### src/rtl/ft_pkg.sv
// Shared types and constants for the lockstep rollback controller.
package ft_pkg;

    localparam int ADDR_WIDTH_DEF = 5;
    localparam int DATA_WIDTH_DEF = 32;
    localparam int REG_ZERO       = 0;

    typedef enum logic [2:0] {
        RUN,
        HALT,
        RESTORE,
        RESUME,
        FAIL
    } rollback_state_e;

endpackage

### src/rtl/ft_shadow_regfile.sv
// Known-good architectural register copy: one write port, one combinational read port.
module ft_shadow_regfile
    import ft_pkg::*;
#(
    parameter int NUM_REGS   = 32,
    parameter int ADDR_WIDTH = ADDR_WIDTH_DEF,
    parameter int DATA_WIDTH = DATA_WIDTH_DEF
) (
    input  logic                  clk_i,
    input  logic                  rst_i,
    input  logic                  we_i,
    input  logic [ADDR_WIDTH-1:0] waddr_i,
    input  logic [DATA_WIDTH-1:0] wdata_i,
    input  logic [ADDR_WIDTH-1:0] raddr_i,
    output logic [DATA_WIDTH-1:0] rdata_o
);

    logic [DATA_WIDTH-1:0] mem_q [NUM_REGS];

    // Entry 0 never accepts a write, so it stays at its reset value of zero.
    generate
        for (genvar gi = 0; gi < NUM_REGS; gi++) begin : g_entry
            always_ff @(posedge clk_i or posedge rst_i) begin
                if (rst_i) begin
                    mem_q[gi] <= '0;
                end else if (we_i && (gi != REG_ZERO) && (waddr_i == ADDR_WIDTH'(gi))) begin
                    mem_q[gi] <= wdata_i;
                end
            end
        end
    endgenerate

    assign rdata_o = mem_q[raddr_i];

endmodule

### src/rtl/ft_rollback_ctrl.sv
// Commits compared writes to a shadow file; on mismatch halts the cores, replays
// the shadow into both register files and releases them, escalating to fatal.
module ft_rollback_ctrl
    import ft_pkg::*;
#(
    parameter int ADDR_WIDTH = ADDR_WIDTH_DEF,
    parameter int DATA_WIDTH = DATA_WIDTH_DEF,
    parameter int NUM_REGS   = 32,
    parameter int MAX_RETRY  = 3,
    parameter int CNT_WIDTH  = 8
) (
    input  logic                  clk_i,
    input  logic                  rst_i,
    input  logic                  we_i,
    input  logic [ADDR_WIDTH-1:0] addr_i,
    input  logic [DATA_WIDTH-1:0] data_i,
    input  logic                  error_i,
    input  logic                  halt_ack_i,
    output logic                  halt_o,
    output logic                  restore_we_o,
    output logic [ADDR_WIDTH-1:0] restore_addr_o,
    output logic [DATA_WIDTH-1:0] restore_data_o,
    output logic                  resume_o,
    output logic                  fatal_o,
    output logic [CNT_WIDTH-1:0]  rollback_cnt_o
);

    localparam int RETRY_W = $clog2(MAX_RETRY + 1);
    localparam logic [ADDR_WIDTH-1:0] LAST_IDX = ADDR_WIDTH'(NUM_REGS - 1);

    rollback_state_e       state_q;
    logic [ADDR_WIDTH-1:0] idx_q;
    logic [ADDR_WIDTH-1:0] idx_d;
    logic [RETRY_W-1:0]    retry_q;
    logic [CNT_WIDTH-1:0]  cnt_q;
    logic [CNT_WIDTH-1:0]  cnt_d;
    logic                  halt_q;
    logic                  rwe_q;
    logic [DATA_WIDTH-1:0] rdata_q;
    logic                  resume_q;
    logic                  fatal_q;

    logic                  commit;
    logic                  retry_full;
    logic [ADDR_WIDTH-1:0] rd_addr;
    logic [DATA_WIDTH-1:0] rd_data;

    assign commit     = (state_q == RUN) && we_i && !error_i;
    assign retry_full = (int'(retry_q) + 1) >= MAX_RETRY;
    assign idx_d      = idx_q + 1'b1;
    assign cnt_d      = (&cnt_q) ? cnt_q : cnt_q + 1'b1;
    // Look one entry ahead so the registered restore data lines up with idx_q.
    assign rd_addr    = (state_q == RESTORE) ? idx_d : ADDR_WIDTH'(1);

    ft_shadow_regfile #(
        .NUM_REGS  (NUM_REGS),
        .ADDR_WIDTH(ADDR_WIDTH),
        .DATA_WIDTH(DATA_WIDTH)
    ) u_shadow (
        .clk_i  (clk_i),
        .rst_i  (rst_i),
        .we_i   (commit),
        .waddr_i(addr_i),
        .wdata_i(data_i),
        .raddr_i(rd_addr),
        .rdata_o(rd_data)
    );

    always_ff @(posedge clk_i or posedge rst_i) begin
        if (rst_i) begin
            state_q  <= RUN;
            idx_q    <= '0;
            retry_q  <= '0;
            cnt_q    <= '0;
            halt_q   <= 1'b0;
            rwe_q    <= 1'b0;
            rdata_q  <= '0;
            resume_q <= 1'b0;
            fatal_q  <= 1'b0;
        end else begin
            case (state_q)
                RUN: begin
                    if (error_i) begin
                        halt_q <= 1'b1;
                        if (retry_full) begin
                            fatal_q <= 1'b1;
                            state_q <= FAIL;
                        end else begin
                            retry_q <= retry_q + 1'b1;
                            cnt_q   <= cnt_d;
                            state_q <= HALT;
                        end
                    end else if (we_i) begin
                        retry_q <= '0;
                    end
                end
                HALT: begin
                    if (halt_ack_i) begin
                        rwe_q   <= 1'b1;
                        idx_q   <= ADDR_WIDTH'(1);
                        rdata_q <= rd_data;
                        state_q <= RESTORE;
                    end
                end
                RESTORE: begin
                    if (idx_q == LAST_IDX) begin
                        rwe_q    <= 1'b0;
                        idx_q    <= '0;
                        rdata_q  <= '0;
                        halt_q   <= 1'b0;
                        resume_q <= 1'b1;
                        state_q  <= RESUME;
                    end else begin
                        idx_q   <= idx_d;
                        rdata_q <= rd_data;
                    end
                end
                RESUME: begin
                    resume_q <= 1'b0;
                    state_q  <= RUN;
                end
                FAIL: begin
                    halt_q  <= 1'b1;
                    fatal_q <= 1'b1;
                end
                default: state_q <= RUN;
            endcase
        end
    end

    assign halt_o         = halt_q;
    assign restore_we_o   = rwe_q;
    assign restore_addr_o = idx_q;
    assign restore_data_o = rdata_q;
    assign resume_o       = resume_q;
    assign fatal_o        = fatal_q;
    assign rollback_cnt_o = cnt_q;

endmodule
### config.mk
export PLATFORM = asap7
export DESIGN_NAME = ft_rollback_ctrl
export DESIGN_NICKNAME = d
export VERILOG_FILES = /design/src/rtl/ft_pkg.sv /design/src/rtl/ft_shadow_regfile.sv /design/src/rtl/ft_rollback_ctrl.sv
export SDC_FILE = /design/constraint.sdc
export NUM_CORES = 2
export LEC_CHECK = 0
export ABC_AREA = 1
export BUFFER_PORTS_ARGS = -buffer_cell BUFx2_ASAP7_75t_R
export CORE_MARGIN = 1
export CORE_UTILIZATION = 50
export CORNER = WC
export CTS_CLUSTER_SIZE = 20
export DETAILED_ROUTE_END_ITERATION = 12
export GPL_TIMING_DRIVEN = 0
export PLACE_DENSITY = 0.68
export SETUP_SLACK_MARGIN = 5.0
export SLEW_MARGIN = 20
export SYNTH_ARGS = -nofsm -noshare
export SYNTH_HDL_FRONTEND = slang
export SYNTH_SLANG_ARGS = --single-unit
export TNS_END_PERCENT = 100
### constraint.sdc
# times in ps, capacitances in fF
create_clock -name clk_i -period 8000 [get_ports clk_i]
set_input_delay 1200 -clock clk_i [delete_from_list [all_inputs] [get_ports clk_i]]
set_output_delay 1200 -clock clk_i [all_outputs]
set_load 0.5 [all_outputs]
== After elaboration in Yosys (flattened, before gate mapping) ==
Index checks and enable logic that the tools add are counted.
W data, S select, Z words.

* Logic and storage cells: 168
* Output and inout bits: 49
* Flip-flop bits (word level): 1046
* Bits of input ports: 42

* Add/subtract/negate cells: 4
* Order comparisons: 2
* Mux-type cells: 28
* Bitwise gates (word level): 4
* Reductions and logical operators: 49
* Equal/unequal tests: 41

{| class="wikitable"
|+ Operator list
! operator !! number
|-
| $bmux W32 S5 || 1
|-
| $mux W32 || 4
|-
| $eq A5 B5 Y1 const B || 17
|-
| $pmux W32 S2 || 1
|-
| $eq A5 B4 Y1 const B || 8
|-
| $logic_and A1 B1 Y1 || 33
|-
| $eq A5 B3 Y1 const B || 4
|-
| $mux W5 || 3
|-
| $mux W3 || 4
|-
| $pmux W3 S4 || 1
|-
| $reduce_and A3 Y1 || 4
|-
| $eq A5 B2 Y1 const B || 2
|-
| $pmux W5 S2 || 1
|-
| $add A8 B1 Y8 const B || 1
|-
| $ne A2 B2 Y1 const B || 4
|-
| $reduce_and A4 Y1 || 2
|-
| $reduce_and A8 Y1 || 1
|-
| $reduce_bool A2 Y1 || 4
|-
| $eq A3 B2 Y1 const B || 2
|-
| $ge A6 B6 Y1 const B || 1
|-
| $mux W1 || 6
|-
| $mux W2 || 3
|-
| $not A5 Y6 || 1
|-
| $pmux W1 S2 || 3
|-
| 14 further kinds || 17
|}

== Logic depth before layout (Yosys ltp) ==
* Depth after elaboration: 8
* Gate-level depth with buffers: 12
* Mapped depth without buffers: 10

== Hierarchy ==
Synthesis repeated with hierarchy kept, for this count alone.

* Cells, all modules: 6397
* Area, all modules: 875.529 um2

{| class="wikitable"
|+ By module, submodules not included
! module !! seq. area each (um2) !! area each (um2) !! cells each !! instances
|-
| ft_shadow_regfile || 376.047 || 831.075 || 6085 || 1
|-
| ft_rollback_ctrl || 20.470 || 44.454 || 312 || 1
|}

== Worst setup path before layout ==
OpenSTA, ideal clock, no wires.

* Path type: input port to flip-flop
* Start: input addr_i[1]
* End: register u_shadow.mem_q[711] (netlist bit)
* Library setup time: 12.0 ps
* Data arrival time: 1551.1 ps
* Cell stages on the path: 8
* Required time: 7988.0 ps
* Setup slack: 6436.9 ps
* Buffers on the path: 2
* Cells stage by stage: BUFx2 INVx1 NAND2x1 OR3x1 NOR2x1 BUFx2 NOR2x1 AO21x1

* Cells in the longest elaborated chain, start to end: 2

{| class="wikitable"
|+ Ends and longest elaborated chain
! element !! RTL line !! text
|-
| start, declared || ft_rollback_ctrl.sv:15 || <nowiki>input logic [ADDR_WIDTH-1:0] addr_i,</nowiki>
|-
| $eq A5 B4 Y1 || ft_shadow_regfile.sv:26 || <nowiki>end else if (we_i && (gi != REG_ZERO) && (waddr_i == ADDR_WIDTH'(gi))) begin</nowiki>
|-
| $logic_and A1 B1 Y1 || ft_shadow_regfile.sv:26 ||
|-
| end signal, assigned by index || ft_shadow_regfile.sv:27 || <nowiki>mem_q[gi] <= wdata_i;</nowiki>
|-
| end, declared || ft_shadow_regfile.sv:18 || <nowiki>logic [DATA_WIDTH-1:0] mem_q [NUM_REGS];</nowiki>
|}

Every way passes these cells.
A chain may end at the register's enable or synchronous reset.

== Final worst setup path ==
* Start: register idx_q[0] (netlist: restore_addr_o[0])
* End: output restore_addr_o[0]

{| class="wikitable"
|+ RTL lines
! element !! RTL line !! text
|-
| start, declared || ft_rollback_ctrl.sv:32 || <nowiki>logic [ADDR_WIDTH-1:0] idx_q;</nowiki>
|-
| start signal, assigned || ft_rollback_ctrl.sv:114 || <nowiki>idx_q <= idx_d;</nowiki>
|-
| end, declared || ft_rollback_ctrl.sv:21 || <nowiki>output logic [ADDR_WIDTH-1:0] restore_addr_o,</nowiki>
|}

No word-level cell between the ends.

==> impl_metrics.tcl <==
set metrics [dict create \
    multi_input_area_sq_um 393 \
    power.leakage_uw 10.9 \
    worstPathMaxFanout 10 \
    worst_pin_slew_ps 198 \
    synth_area_sq_um 843 \
    htreeDepth 2 \
    cts_tree "built" \
    p_per_area_mw_per_mm2 230 \
    yosysTopAreaCell "DFFASRHQNx1" \
    antenna_left 0 \
    drt_iter0_drc 1966 \
    postCtsSetupBuffers 0 \
    die_width_um 43.1 \
    num_io_pins 91 \
    fin_crit_sh 0.220 \
    fin_skew_ps 21.8 \
    synth_area_leaders "DFFASRHQNx1 47%, AO21x1 13%, NOR2x1 11%, AOI21x1 5.9%, OAI21x1 5.4%" \
    cts_buffers 61 \
    routabilityCongestion 0.672 \
    max_stage_delay_ps 94 \
    fin_ws_ps 6238 \
    maxCapViolations 0 \
    dpl_cell_area_sq_um 918 \
    drv_slew 0 \
    clockBufferDepth 3 \
    period_needed_ps 1762 \
    yosys-top-cells-count "1265 x AO21x1, 1089 x NOR2x1, 1046 x DFFASRHQNx1" \
    grt_max_degree 33 \
    yosysWarnings 1 \
    netlist-cell-type-count 36 \
    dp_slack_ps 6325 \
    syn_area_per_cell_sq_um 0.143 \
    critical_path.cell_chain "BUFx4f, INVx3, BUFx2, BUFx2, BUFx2" \
    cts_root_buffer "BUFx8" \
    cpMostUsedCell "BUFx2" \
    grt_pass1_vias 53800 \
    fillers 8943 \
    timing.fmax_mhz 568 \
    yosysSeqAreaShare 0.470 \
    die_h_um 43.1 \
    clk_pin_slew_ps 27 \
    hold_path_class "reg2reg" \
    n_antenna_cell 0 \
    crit_type "reg2out" \
    fp.coreArea_sq_mm 0.00167 \
    worst_hold_slack_ps 96.6 \
    synth_most_common_cell "AO21x1" \
    utilization 0.564 \
    start_util 0.504 \
    nets 7171 \
    status "finished clean" \
    grt_usage 0.182 \
    hold_viol_final 0 \
    worst_ep_required_time_ps 6800 \
    dp_hpwl_um 22000 \
    drtPass1Iterations 7 \
    clock_sinks 1046 \
    ys_ff_latch 1046 \
    hold_buffers 0 \
    row_count 151 \
    crit_slowest_cell "DFFASRHQNx1" \
    dieArea_sq_mm 0.00185 \
    grt_pass1_wl_um 39100 \
    regArea_sq_um 397 \
    drt-total-wl_um 28900 \
    endpoint_kind "output pin" \
    drive_gt1_frac 0.126 \
    maxSlewHeadroom 0.383 \
    synth_top_area_frac 0.470 \
    cts_resized 0 \
    crit_arrival_ps 562 \
    areaGrowthSynthToFinish_pct 11.8 \
    clk_latency_ps 171 \
    ir_drop_v 0.000189 \
    cp-start-kind "register" \
    final_cell_area_sq_um 942 \
    grt_overflow_total 0 \
    vias_per_cell 8.68 \
    vias 65500 \
    netlist_instances 5893 \
    ys_async_sr_fraction 1.00 \
    io_buffer_count 88 \
    rsz0062_at_grt "false" \
    post_drt_wl_per_cell_um 3.84 \
    route.detailed.drc 0 \
    yosys_most_used_dff "DFFASRHQNx1" \
    tns_ps 0 \
    final-setup-viol-count 0 \
]
## state kept, by name, indices dropped and copies added, names as in the netlist, 2 cells and up
| name | count |
|---|---|
| restore_addr_o | 5 |
| restore_data_o | 32 |
| retry_q | 2 |
| rollback_cnt_o | 8 |
| state_q | 3 |
| u_shadow.mem_q | 992 |
## cell usage in the layout (no fill, tap or decap), drive strengths merged, types with 2 or more instances in the layout
cell       instances
NOR2            1117
OR4                2
AOI211            77
AND3             183
AOI21            426
OR2                2
AO21            1265
AO22               2
BUF              781
OR3              158
NOR3               3
INV              220
TIEHI           1046
AND2              35
OA21              23
OAI21            390
DFFASRHQN       1046
NAND3             33
NAND2            343
XOR2               7
## logic make-up after synthesis
logic type	after synthesis	synth area share
DFF	1046	0.470
xor gates and xnor gates	8	0.00152
AOI/OAI and AO/OA	2186	0.264
other	1	0.0000519
buffers and inverters	776	0.0631
and+or+nand+nor	1876	0.201
## final timing paths
kind,startpoint,end,slack (ps),depth (start not counted)
worst max-delay path,restore_addr_o[0]$_DFFE_PP0P_,restore_addr_o[0],6238,5
worst min-delay path,retry_q[1]$_DFFE_PP0P_,state_q[2]$_DFFE_PP0P_,97,1
worst max register to register,state_q[1]$_DFFE_PP0P_,restore_data_o[14]$_DFFE_PP0P_,7237,11
worst min register to register,retry_q[1]$_DFFE_PP0P_,state_q[2]$_DFFE_PP0P_,97,1
max in group asynchronous,rst_i,u_shadow.mem_q[723]$_DFFE_PP0P_,6496,10
min in group asynchronous,rst_i,u_shadow.mem_q[452]$_DFFE_PP0P_,1046,2
## metal layers
layer	global-route usage	wire length [um]
M2	0.395	8490
M4	0.0765	4950
M5	0.0378	949
M6	0.00591	153
M3	0.380	14400
M7	0.000685	14
## metrics by stage
stage / std cells / total power [uW]
floorplan: 6938 / 135
global placement: 7404 / 143
detailed placement: 7444 / 127
CTS: 7541 / 216
global route: 7541 / 220
finish: 7541 / 217
## cell type report
type,count,area share
clock buffer,90,0.0245
clock inverter,7,0.000665
timing repair buffer,128,0.0200
multi-input combinational,4070,0.417
inverter,213,0.0101
tie,1046,0.0486
buffer,563,0.0464
sequential,1046,0.421
tap,378,0.0117
## report_power, final
part	internal, uW	switching [uW]	total (uW)
sequential	104	0	107
combinational	2.07	8.95	18.2
clock	47.9	43.4	91.8
## critical path: cells and delay by family (launching register included)
kind                   cells  cell delay, ps
buffers and inverters      5             293
flip-flops                 1              94
No activity file was read; power rests on OpenSTA's default activity.
